### config.mk
export PLATFORM = asap7
export DESIGN_NAME = gpio_ctrl
export DESIGN_NICKNAME = d
export VERILOG_FILES = /design/src/rtl/gpio_ctrl.sv
export SDC_FILE = /design/constraint.sdc
export NUM_CORES = 1
export LEC_CHECK = 0
export BUFFER_PORTS_ARGS = -buffer_cell BUFx2_ASAP7_75t_R
export CORE_MARGIN = 3
export CORE_UTILIZATION = 40
export CORNER = TC
export CTS_BUF_LIST = BUFx2_ASAP7_75t_R
export CTS_CLUSTER_SIZE = 40
export DETAILED_ROUTE_END_ITERATION = 16
export SYNTH_ARGS = -nofsm -noshare
export SYNTH_HDL_FRONTEND = slang
export SYNTH_SLANG_ARGS = --single-unit
### constraint.sdc
# times in ps, capacitances in fF
create_clock -name clk -period 300 [get_ports clk]
set_clock_uncertainty 10 [all_clocks]
set_input_delay 30 -clock clk [delete_from_list [all_inputs] [get_ports clk]]
set_output_delay 30 -clock clk [all_outputs]
set_load 3 [all_outputs]
### src/rtl/gpio_ctrl.sv
// Memory-mapped GPIO bank: output data/direction registers, 2-flop input synchronizer,
// per-pin edge interrupts with write-1-to-clear status and a registered level irq.
module gpio_ctrl #(
    parameter int unsigned NPINS  = 24,
    parameter int unsigned ADDR_W = 5
) (
    input  logic              clk,
    input  logic              rst,
    input  logic              req_i,
    input  logic              we_i,
    input  logic [ADDR_W-1:0] addr_i,
    input  logic [31:0]       wdata_i,
    output logic [31:0]       rdata_o,
    output logic              ack_o,
    input  logic [NPINS-1:0]  gpio_i,
    output logic [NPINS-1:0]  gpio_o,
    output logic [NPINS-1:0]  gpio_oe_o,
    output logic              irq_o
);

    localparam logic [ADDR_W-1:0] AddrOut = ADDR_W'(32'h00);
    localparam logic [ADDR_W-1:0] AddrDir = ADDR_W'(32'h04);
    localparam logic [ADDR_W-1:0] AddrIn  = ADDR_W'(32'h08);
    localparam logic [ADDR_W-1:0] AddrIe  = ADDR_W'(32'h0C);
    localparam logic [ADDR_W-1:0] AddrPol = ADDR_W'(32'h10);
    localparam logic [ADDR_W-1:0] AddrIs  = ADDR_W'(32'h14);

    logic [NPINS-1:0] out_q, out_d;
    logic [NPINS-1:0] dir_q, dir_d;
    logic [NPINS-1:0] ie_q, ie_d;
    logic [NPINS-1:0] pol_q, pol_d;
    logic [NPINS-1:0] is_q, is_d;
    logic [NPINS-1:0] sync1_q, sync1_d;
    logic [NPINS-1:0] sync2_q, sync2_d;
    logic [NPINS-1:0] prev_q, prev_d;
    logic             ack_q, ack_d;
    logic             irq_q, irq_d;
    logic [31:0]      rdata_q, rdata_d;

    logic             wr_en;
    logic             rd_en;
    logic [NPINS-1:0] wdata_pins;
    logic [NPINS-1:0] rise;
    logic [NPINS-1:0] fall;
    logic [NPINS-1:0] hit;
    logic [NPINS-1:0] w1c;
    logic [31:0]      rd_mux;
    logic             unused_wdata;

    // Bits above NPINS may be ignored by the register file.
    assign unused_wdata = ^wdata_i;

    function automatic logic [31:0] zext(input logic [NPINS-1:0] v);
        logic [31:0] r;
        r = '0;
        r[NPINS-1:0] = v;
        return r;
    endfunction

    assign wr_en      = req_i & we_i;
    assign rd_en      = req_i & ~we_i;
    assign wdata_pins = wdata_i[NPINS-1:0];

    // Edge detection runs off the synchronized level regardless of direction.
    always_comb begin
        rise = sync2_q & ~prev_q;
        fall = ~sync2_q & prev_q;
        hit  = (pol_q & rise) | (~pol_q & fall);
    end

    always_comb begin
        rd_mux = '0;
        case (addr_i)
            AddrOut: rd_mux = zext(out_q);
            AddrDir: rd_mux = zext(dir_q);
            AddrIn:  rd_mux = zext(sync2_q);
            AddrIe:  rd_mux = zext(ie_q);
            AddrPol: rd_mux = zext(pol_q);
            AddrIs:  rd_mux = zext(is_q);
            default: rd_mux = '0;
        endcase
    end

    always_comb begin
        out_d   = out_q;
        dir_d   = dir_q;
        ie_d    = ie_q;
        pol_d   = pol_q;
        w1c     = '0;
        if (wr_en) begin
            case (addr_i)
                AddrOut: out_d = wdata_pins;
                AddrDir: dir_d = wdata_pins;
                AddrIe:  ie_d  = wdata_pins;
                AddrPol: pol_d = wdata_pins;
                AddrIs:  w1c   = wdata_pins;
                default: ;
            endcase
        end
        // A new edge overrides a simultaneous clear.
        is_d    = (is_q & ~w1c) | hit;
        sync1_d = gpio_i;
        sync2_d = sync1_q;
        prev_d  = sync2_q;
        ack_d   = req_i;
        rdata_d = rd_en ? rd_mux : 32'h0;
        irq_d   = |(is_q & ie_q);
    end

    always_ff @(posedge clk) begin
        if (rst) begin
            out_q   <= '0;
            dir_q   <= '0;
            ie_q    <= '0;
            pol_q   <= '0;
            is_q    <= '0;
            sync1_q <= '0;
            sync2_q <= '0;
            prev_q  <= '0;
            ack_q   <= 1'b0;
            irq_q   <= 1'b0;
            rdata_q <= 32'h0;
        end else begin
            out_q   <= out_d;
            dir_q   <= dir_d;
            ie_q    <= ie_d;
            pol_q   <= pol_d;
            is_q    <= is_d;
            sync1_q <= sync1_d;
            sync2_q <= sync2_d;
            prev_q  <= prev_d;
            ack_q   <= ack_d;
            irq_q   <= irq_d;
            rdata_q <= rdata_d;
        end
    end

    assign rdata_o   = rdata_q;
    assign ack_o     = ack_q;
    assign gpio_o    = out_q;
    assign gpio_oe_o = dir_q;
    assign irq_o     = irq_q;

endmodule

==> metrics.md, run 1 <==
| Metric | Value |
|---|---|
| Design internal power | `1.13 mW` |
| Max VDD drop | `1.87 mV` |
| Mapped cell area | `133 sq um` |
| Critical path class | `flip-flop to output pin` |
| Status | `completed` |
| PwrDens | `9400 mW/mm^2` |
| DRC viols | `0` |
| Gr ovfl total | `0` |
| PortBufs | `between 100 and 150` |
| CTS buffer count | `40` |
| Reg2reg setup slack | `85 ps` |
| Setup tns final | `0 ps` |
| Via/cell ratio | `6.80` |
| First DRT Iteration DRCs | `120` |
| I/O pins | `147` |
| Synthesized instance count | `just over 900` |
| Ys Warns | `1` |
| Die area | `586 sq um` |
| Clock power share | `between 30 and 40%` |
| Tcrit/Tclk final | `81.9%` |
| Data required, critical path | `260 ps` |
| Root Driver | `BUFx2` |
| Count of final setup violators | `0` |
| Worst Tran Pin Value | `203 ps` |
| Fraction of layout cells with a size suffix above 1 | `approximately 47%` |
| H-tree Lvls | `2` |
| RSZ-0062 raised after global routing | `false` |
| CP startpoint | `gpio_oe_o[15]` |
| Max Cap Viol | `0` |
| Reg2Reg Launch Point | `is_q[7]` |
| Tmin final | `246 ps` |
| Mean Syn Cell Area | `between 0.1 and 0.15 sq um` |
| Max Transition Viols Final | `0` |
| Worst-skew pair later-pin latency | `94 ps` |
| CTS tree | `built` |
| All-Layer GR Usage | `6.59%` |
| Total leakage power | `145 nW` |
| Diode count | `0` |
| Yosys reg bits | `218` |
| Routed WL per cell | `around 2.3 um` |
| CTS Sinks | `218` |
| Most common cell after layout, fill and taps aside | `BUFx2` |
| Nets | `approximately 1300` |
| CP Data Arrival Time | `206 ps` |
| CP endpoint kind | `output pin` |
| P_sw | `384 uW` |
| Starting Density | `41.0%` |
| Worst hold start | `wdata_i[12]` |
| Sw frac | `25.4%` |
| Clock slew at reported path FFs | `25 ps` |
| WHS Path Cells | `6` |
| CP endpoint | `gpio_oe_o[15]` |
| Worst slew margin | `36.5%` |
| RR Endpoint | `irq_o` |
| DRT Pass-1 Iters | `6` |
| Post-synth cell types | `25` |
| Sequential power share | `59.0%` |
| Worst Path Max Fanout | `3` |
| Core area | `323 sq um` |
| Clk buf depth | `3` |
| Reg2reg path depth | `4` |
| WL final | `3.28 mm` |
| Peak Freq | `between 4000 and 5000 MHz` |
| Worst setup margin | `roughly 54 ps` |
| Largest net degree at the start of global routing | `81` |
| Logic pwr share | `8.2%` |
| Antenna-violating nets left | `0` |
| HP Class | `input port to flip-flop` |
| DPL Wire Length | `2.10 mm` |
| Critical Path Source Type | `flip-flop` |
| Synth-to-layout area growth | `21.4%` |
| Die W | `24.2 um` |
| DR vias | `9490` |
| Rows | `66` |
| Final hold viol count | `0` |
| Seq/Total Area, Yosys | `47.9%` |
| Setup WS pre-CTS | `23.2 ps` |
| Chip Height | `24.2 um` |
| Placer congestion estimate | `0.528` |
| Most frequent cells in the layout | `397 x BUFx2, 218 x DFFHQNx1, 101 x INVx1` |
| Vias in the first global route | `8924` |
| First-pass GRT wire length | `4.90 mm` |
-- sequential cells by signal (all words and copies together) (netlist names) --
| register | count |
|---|---|
| is_q | 24 |
| ack_o | 1 |
| gpio_o | 24 |
| irq_o | 1 |
| sync1_q | 24 |
| prev_q | 24 |
| pol_q | 24 |
| rdata_o | 24 |
| gpio_oe_o | 24 |
| prev_d | 24 |
| ie_q | 24 |
-- power groups by stage --
stage / Clock, mW / Sequential [mW] / Combinational (mW)
after floorplan: 0 / 0.926 / 0.0582
after global placement: 0 / 0.929 / 0.0827
after detailed placement: 0 / 0.929 / 0.0830
after CTS: 0.502 / 0.893 / 0.122
after global routing: 0.539 / 0.894 / 0.131
final: 0.496 / 0.893 / 0.124
-- cell families (layout without fill, tap and decap cells) --
family                 count (synthesis)  after routing  share of synthesized area [%]
AOI/OAI and AO/OA                    278            278                           27.3
buffers and inverters                173            522                           8.75
DFF                                  218            218                           47.9
other                                  1              8                         0.0330
and+or+nand+nor                      238            238                           15.9
-- stage by stage --
| step | std cells | hold slack [ps] | area [sq um] | util [%] | power, mW |
|---|---|---|---|---|---|
| after floorplan | 915 | 26.0 | 133 | - | 0.984 |
| after global placement | 1121 | 38.9 | 141 | 43.6 | 1.01 |
| after detailed placement | 1121 | 39.2 | 141 | 43.6 | 1.01 |
| after CTS | 1384 | 0.457 | 160 | 49.5 | 1.52 |
| after global routing | 1396 | 0.0566 | 161 | 49.8 | 1.56 |
| final | 1396 | 10.5 | 161 | 49.8 | 1.51 |
-- layer usage --
layer / track usage (%) / up-vias / wire length, um / part of all wire [%]
M7: 0 / - / 0 / 0
M6: 0 / 0 / 0 / 0
M5: 2.32 / 0 / 179 / 5.5
M4: 2.66 / 141 / 298 / 9.1
M3: 13.3 / 434 / 1550 / 47
M2: 13.8 / 5149 / 1250 / 38
M1: - / 3766 / - / -
-- how the worst min path moves through the flow --
stage	slack, ps	endpoint
2_1_floorplan	26	sync1_q[0]
3_3_place_gp	39	prev_d[2]
3_5_place_dp	39	prev_d[1]
4_1_cts	0.5	ack_o
5_1_grt	0.06	sync1_q[9]
6_report	11	is_q[12]
-- timing repair --
item,CTS,global route
gates resized for setup,0,0
hold buffers,199,12
setup buffers,0,0
endpoints found under the hold margin,146,12
-- cell type report --
type	instances	area (sq um)
Inverter	102	4.49
Multi-Input combinational cell	516	57.4
Sequential cell	218	63.6
Tie cell	8	0.350
Timing Repair Buffer	356	26.8
Clock inverter	8	0.467
Fill cell	1692	162
Clock buffer	56	4.08
Tap cell	132	3.85
-- synthesized netlist by cell type (all sizes together) --
master | number | area, sq um
AND2 | 26 | 2.27
AND3 | 25 | 2.19
AND5 | 1 | 0.117
AO21 | 24 | 2.10
AOI21 | 25 | 2.92
BUF | 71 | 7.14
DFFHQN | 218 | 63.6
INV | 102 | 4.46
NAND2 | 97 | 8.49
NOR2 | 73 | 6.39
OA21 | 25 | 2.55
OA211 | 96 | 11.2
OA31 | 24 | 5.25
OAI21 | 1 | 0.117
OAI22 | 83 | 12.1
OR2 | 2 | 0.262
OR3 | 5 | 0.437
OR4 | 5 | 0.510
OR5 | 4 | 0.467
TIELO | 1 | 0.0437
-- critical path, stage by stage (launching register included) --
cell,delay (ps)
DFFHQNx1,70
INVx1,17
BUFx2,26
(Power assumes the default switching activity.)
==> inputs of run 2 (changes only) <==
==> constraint.sdc (replaced) <==
# times in ps, capacitances in fF
create_clock -name clk -period 230 [get_ports clk]
set_clock_uncertainty 10 [all_clocks]
set_input_delay 23 -clock clk [delete_from_list [all_inputs] [get_ports clk]]
set_output_delay 23 -clock clk [all_outputs]
set_load 3 [all_outputs]
==> run 2 against run 1 <==
Effect of this change: critical path depth is 5 higher; sequential power is 30% higher; critical path type is now input port to flip-flop; largest power group unchanged; clock-buffer cell count is 3 higher; global-route usage is 0.25 points higher; final area is 6.7% higher.
==> metrics.md, run 2 (same netlist as run 1, synthesis figures left out) <==
| Metric | Value |
|---|---|
| Filler Cells Inserted | `1641 (was 1692)` |
| WHS | `6.25 ps (was 10.5 ps)` |
| Max Cap Viol | `0 (unchanged)` |
| CTS Sinks | `218 (unchanged)` |
| Cell chain of the critical path | `BUFx2, BUFx2, BUFx2, INVx3, BUFx10, OA211x2, BUFx2 (was INVx1, BUFx2)` |
| HP Class | `input port to flip-flop (unchanged)` |
| Final instance area | `172 sq um (was 161 sq um)` |
| Status | `completed (unchanged)` |
| Worst hold start | `wdata_i[7] (was wdata_i[12])` |
| First-pass GRT wire length | `5.11 mm (was 4.90 mm)` |
| Largest net degree at the start of global routing | `121 (was 81)` |
| Power Total | `2.00 mW (was 1.51 mW)` |
| Reg2Reg Launch Point | `ie_q[7] (was is_q[7])` |
| DR vias | `10018 (was 9490)` |
| Placer congestion estimate | `0.534 (was 0.528)` |
| Critical path class | `input port to flip-flop (was flip-flop to output pin)` |
| Via/cell ratio | `6.66 (was 6.80)` |
| Tmin final | `229 ps` |
| Antenna-violating nets left | `0 (unchanged)` |
| Fin util | `53.1% (was 49.8%)` |
| Root Driver | `BUFx2 (unchanged)` |
| Die W | `24.2 um (unchanged)` |
| DPL Wire Length | `2.31 mm (was 2.10 mm)` |
| RSZ-0062 raised after global routing | `true (was false)` |
| WHS Endpoint | `is_q[7] (was is_q[12])` |
| WL final | `3.46 mm (was 3.28 mm)` |
| Clock slew at reported path FFs | `27 ps (was 25 ps)` |
| Worst path slowest cell | `OA211x2 (was DFFHQNx1)` |
| Critical Path Source Type | `input port (was flip-flop)` |
| WHS Path Cells | `6 (unchanged)` |
| Synth-to-layout area growth | `29.5% (was 21.4%)` |
| I/O pins | `147 (unchanged)` |
| Routed WL per cell | `2.30 um (was 2.35 um)` |
| DRT Pass-1 Iters | `4 (was 6)` |
| Diode count | `0 (unchanged)` |
| Chip Height | `24.2 um (unchanged)` |
| Vias in the first global route | `9377 (was 8924)` |
| Fraction of layout cells with a size suffix above 1 | `51.2% (was 47.0%)` |
| Starting Density | `41.0% (unchanged)` |
| Worst-skew pair later-pin latency | `92 ps (was 94 ps)` |
| Final hold viol count | `0 (unchanged)` |
| DRC viols | `0 (unchanged)` |
| CP Data Arrival Time | `302 ps (was 206 ps)` |
| Clk buf depth | `3 (unchanged)` |
| PortBufs | `130 (unchanged)` |
| All-Layer GR Usage | `6.85% (was 6.59%)` |
| Reg2reg setup slack | `15 ps (was 85 ps)` |
| Reg2reg path depth | `4 (unchanged)` |
| Most frequent cells in the layout | `378 x BUFx2, 218 x DFFHQNx1, 120 x BUFx3 (was 397 x BUFx2, 218 x DFFHQNx1, 101 x INVx1)` |
| Most common cell after layout, fill and taps aside | `BUFx2 (unchanged)` |
| Rows | `66 (unchanged)` |
| Max VDD drop | `2.42 mV (was 1.87 mV)` |
| Worst Tran Pin Value | `233 ps (was 203 ps)` |
| Total leakage power | `169 nW (was 145 nW)` |
| Crit path largest cell delay | `96 ps (was 70 ps)` |
| PwrDens | `11700 mW/mm^2 (was 9400 mW/mm^2)` |
| Worst Path Max Fanout | `120 (was 3)` |
| RR Endpoint | `irq_o (unchanged)` |
| Post-DP Area | `144 sq um (was 141 sq um)` |
| Nets | `1415 (was 1307)` |
| Tcrit/Tclk final | `99.8%` |
| Setup tns final | `0 ps (unchanged)` |
| Worst slew margin | `27.3% (was 36.5%)` |
| H-tree Lvls | `2 (unchanged)` |
| Crit path top cell by count | `BUFx2` |
| Peak Freq | `between 4000 and 5000 MHz` |
| Data required, critical path | `303 ps (was 260 ps)` |
| Count of final setup violators | `0 (unchanged)` |
| CTS buffer count | `40 (unchanged)` |
| Gr ovfl total | `0 (unchanged)` |
| Max Transition Viols Final | `0 (unchanged)` |
| First DRT Iteration DRCs | `141 (was 120)` |
| Die area | `586 sq um (unchanged)` |
| CTS tree | `built (unchanged)` |
| Core area | `323 sq um (unchanged)` |
| CP endpoint kind | `flip-flop (was output pin)` |
run 2: worst max-delay path by stage:
| stage | depth (start not counted) | endpoint | startpoint | slack (ps) |
|---|---|---|---|---|
| 2_1_floorplan | 6 | rdata_o[11] | addr_i[4] | 6 |
| 3_3_place_gp | 6 | gpio_oe_o[8] | addr_i[4] | -21 |
| 3_5_place_dp | 6 | gpio_oe_o[8] | addr_i[4] | -25 |
| 4_1_cts | 2 | gpio_oe_o[9] | gpio_oe_o[9] | 0.7 |
| 5_1_grt | 2 | gpio_o[3] | gpio_o[3] | -7 |
| 6_report | 7 | gpio_o[9] | rst | 0.6 |
run 2: layout make-up:
class                           count  area (sq um)  area share, %
Sequential cell                   218          63.6           37.0
Multi-Input combinational cell    516          57.4           33.4
Timing Repair Buffer              464          37.5           21.8
Inverter                          102          4.49           2.62
Clock buffer                       59          4.30           2.50
Tap cell                          132          3.85           2.24
Clock inverter                      6         0.350          0.204
Tie cell                            8         0.350          0.204
run 2: power breakdown:
part	total (mW)	internal, mW	switching [mW]	leakage [nW]
Sequential	1.16	1.14	0.0240	48.2
Clock	0.657	0.258	0.400	4.33
Combinational	0.183	0.0997	0.0827	117
Total	2.00	1.50	0.506	169
run 2: repair_timing:
action	CTS	global route
endpoints found under the hold margin	194	28
resized for setup	0	53
hold buffers	218	24
endpoints found under the setup margin	48	53
pin swaps	0	0
setup buffers	48	6
cloned	0	0
run 2: metal layers:
layer	global-route usage (%)	routed length, um
M7	0	0
M6	0	0
M5	2.29	181
M4	2.56	302
M3	14.1	1680
M2	14.2	1300
run 2: critical path: cells and delay by family:
family / cells / cell delay, ps
compound gates: 1 / 96
buf+inv: 6 / 113
run 2: stage by stage:
step,instances,worst slack [ps]
2_1_floorplan,915,5.74
3_3_place_gp,1144,-21.5
4_1_cts,1475,0.683
6_report,1505,0.551
5_1_grt,1505,-7.36
3_5_place_dp,1144,-24.9
==> inputs of run 3 (changes only) <==
--- a/config.mk
+++ b/config.mk
@@ -12,6 +12,7 @@
 export CTS_BUF_LIST = BUFx2_ASAP7_75t_R
 export CTS_CLUSTER_SIZE = 40
 export DETAILED_ROUTE_END_ITERATION = 16
+export SKIP_LAST_GASP = 1
 export SYNTH_ARGS = -nofsm -noshare
 export SYNTH_HDL_FRONTEND = slang
 export SYNTH_SLANG_ARGS = --single-unit
==> constraint.sdc (replaced) <==
# times in ps, capacitances in fF
create_clock -name clk -period 280 [get_ports clk]
set_clock_uncertainty 10 [all_clocks]
set_input_delay 28 -clock clk [delete_from_list [all_inputs] [get_ports clk]]
set_output_delay 28 -clock clk [all_outputs]
set_load 3 [all_outputs]
==> run 3 against run 2 <==
Effect of this change: combinational power down 27%; via count decreased by 5.4%; final area down 6.1%; flip-flop and latch count unchanged; utilization shrank 3.3 points; total power decreased by 19%; largest power group unchanged.
==> metrics.md, run 3 (same netlist as run 1, synthesis figures left out) <==
| Metric | Value |
|---|---|
| Status | `completed (unchanged)` |
| HP Class | `input port to flip-flop (unchanged)` |
| PortBufs | `130 (unchanged)` |
| Fraction of layout cells with a size suffix above 1 | `46.7% (was 51.2%)` |
| PwrDens | `10100 mW/mm^2 (was 11700 mW/mm^2)` |
| Routed WL per cell | `2.41 um (was 2.30 um)` |
| I/O pins | `147 (unchanged)` |
| All-Layer GR Usage | `6.66% (was 6.85%)` |
| Max Transition Viols Final | `0 (unchanged)` |
| Antenna-violating nets left | `0 (unchanged)` |
| CTS resizes | `0 (unchanged)` |
| Data required, critical path | `242 ps (was 303 ps)` |
| CP endpoint kind | `output pin (was flip-flop)` |
| Most frequent cells in the layout | `386 x BUFx2, 218 x DFFHQNx1, 101 x INVx1 (was 378 x BUFx2, 218 x DFFHQNx1, 120 x BUFx3)` |
| DR WL M4 | `320 um (was 302 um)` |
| Worst slew margin | `34.8% (was 27.3%)` |
| CTS tree | `built (unchanged)` |
| H-tree Lvls | `2 (unchanged)` |
| Filler Cells Inserted | `1701 (was 1641)` |
| Clk buf depth | `3 (unchanged)` |
| RSZ-0062 raised after global routing | `false (was true)` |
| Root Driver | `BUFx2 (unchanged)` |
| Worst-skew pair later-pin latency | `92 ps (about the same)` |
| Worst path slowest cell | `DFFHQNx1 (was OA211x2)` |
| Diode count | `0 (unchanged)` |
| M2 WL | `1.25 mm (was 1.30 mm)` |
| Worst Tran Pin Value | `208 ps (was 233 ps)` |
| Clock slew at reported path FFs | `28 ps (was 27 ps)` |
| Peak Freq | `4110 MHz` |
| CP Data Arrival Time | `205 ps (was 302 ps)` |
| Largest net degree at the start of global routing | `146 (was 121)` |
| Die W | `24.2 um (unchanged)` |
| Critical Path Source Type | `flip-flop (was input port)` |
| Total leakage power | `147 nW (was 169 nW)` |
| Setup tns final | `0 ps (unchanged)` |
| CTS buffer count | `39 (was 40)` |
| Rows | `66 (unchanged)` |
| Final hold viol count | `0 (unchanged)` |
| CTS Sinks | `218 (unchanged)` |
| Count of final setup violators | `0 (unchanged)` |
| First-pass GRT wire length | `4.93 mm (was 5.11 mm)` |
| Cell chain of the critical path | `INVx1, BUFx2 (was BUFx2, BUFx2, BUFx2, INVx3, BUFx10, OA211x2, BUFx2)` |
| Nets | `1302 (was 1415)` |
| Core area | `323 sq um (unchanged)` |
| Die area | `586 sq um (unchanged)` |
| Max Cap Viol | `0 (unchanged)` |
| First DRT Iteration DRCs | `142 (was 141)` |
| DRT Pass-1 Iters | `4 (unchanged)` |
| DR vias | `9474 (was 10018)` |
| Tcrit/Tclk final | `86.9%` |
| Vias in the first global route | `8859 (was 9377)` |
| WHS | `10.0 ps (was 6.25 ps)` |
| Delay-heaviest family, CP | `flip-flops (was buffers and inverters)` |
| Synth-to-layout area growth | `21.6% (was 29.5%)` |
| Via/cell ratio | `6.82 (was 6.66)` |
| WL final | `3.35 mm (was 3.46 mm)` |
| Gr ovfl total | `0 (unchanged)` |
| Worst path bufs/invs | `2 (was 6)` |
| Placer congestion estimate | `0.531 (was 0.534)` |
| Critical path class | `flip-flop to output pin (was input port to flip-flop)` |
| Worst Path Max Fanout | `3 (was 120)` |
| Max VDD drop | `2.26 mV (was 2.42 mV)` |
| Wire length on M3 | `1.59 mm (was 1.68 mm)` |
| Crit path largest cell delay | `67 ps (was 96 ps)` |
| DPL Wire Length | `2.19 mm (was 2.31 mm)` |
| Tmin final | `243 ps` |
| Most common cell after layout, fill and taps aside | `BUFx2 (unchanged)` |
| Setup bufs post-CTS | `0 (was 48)` |
| Starting Density | `41.0% (unchanged)` |
| Chip Height | `24.2 um (unchanged)` |
| DRC viols | `0 (unchanged)` |
## run 3: cell count changes in the layout (fill, tap and decap cells not counted), sizes merged
cell	delta
BUF	-114
INV	-1
## run 3: tightest hold or removal path, cell delays in order
cell    delay (ps)
BUFx2           14
BUFx2           17
BUFx2           18
INVx3            9
AND2x2          19
BUFx2           18
## run 3: area by class of cell
cell class / instances / area, sq um / area share (%)
Clock inverter: 5 / 0.292 / 0.181
Multi-Input combinational cell: 516 / 57.4 / 35.6
Tap cell: 132 / 3.85 / 2.39
Tie cell: 8 / 0.350 / 0.217
Inverter: 102 / 4.49 / 2.79
Sequential cell: 218 / 63.6 / 39.4
Timing Repair Buffer: 352 / 27.1 / 16.8
Clock buffer: 57 / 4.16 / 2.58
## run 3: where the power goes
group | switching, mW | internal [mW]
sequential | 0.0209 | 0.936
clock | 0.326 | 0.204
combinational | 0.0627 | 0.0703
total | 0.409 | 1.21
## run 3: through the flow
step | utilization, % | power (mW) | cells | cell area, sq um | setup WS [ps]
2_1_floorplan | - | 1.05 | 915 | 133 | 50.7
3_3_place_gp | 44.0 | 1.09 | 1129 | 142 | 13.2
3_5_place_dp | 44.0 | 1.09 | 1129 | 142 | 11.7
4_1_cts | 49.8 | 1.62 | 1389 | 161 | 29.8
5_1_grt | 49.8 | 1.67 | 1390 | 161 | 23.6
6_report | 49.8 | 1.62 | 1390 | 161 | 36.7
## run 3: path summary, 6_finish.rpt
| kind | startpoint | to | slack, ps | depth (start not counted) |
|---|---|---|---|---|
| worst min register to register | sync1_q[18] | prev_d[18] | 30 | 1 |
| worst max-delay path | gpio_oe_o[9] | gpio_oe_o[9] | 37 | 2 |
| worst min-delay path | rst | ack_o | 10 | 6 |
| worst max register to register | is_q[17] | irq_o | 68 | 4 |
## run 3: what timing repair did
| action | 4_1_cts | 5_1_grt |
|---|---|---|
| setup endpoints to repair | 0 | 0 |
| hold buffers | 198 | 1 |
| endpoints found under the hold margin | 145 | 1 |
## run 3: metal layers
metal  vias up  global-route usage [%]  part of all wire [%]
M6           0                       0                     0
M5           0                    2.48                   5.6
M7           -                       0                     0
M3         430                    13.5                    47
M4         134                    2.74                   9.6
M2        5155                    13.7                    37
M1        3755                       -                     -
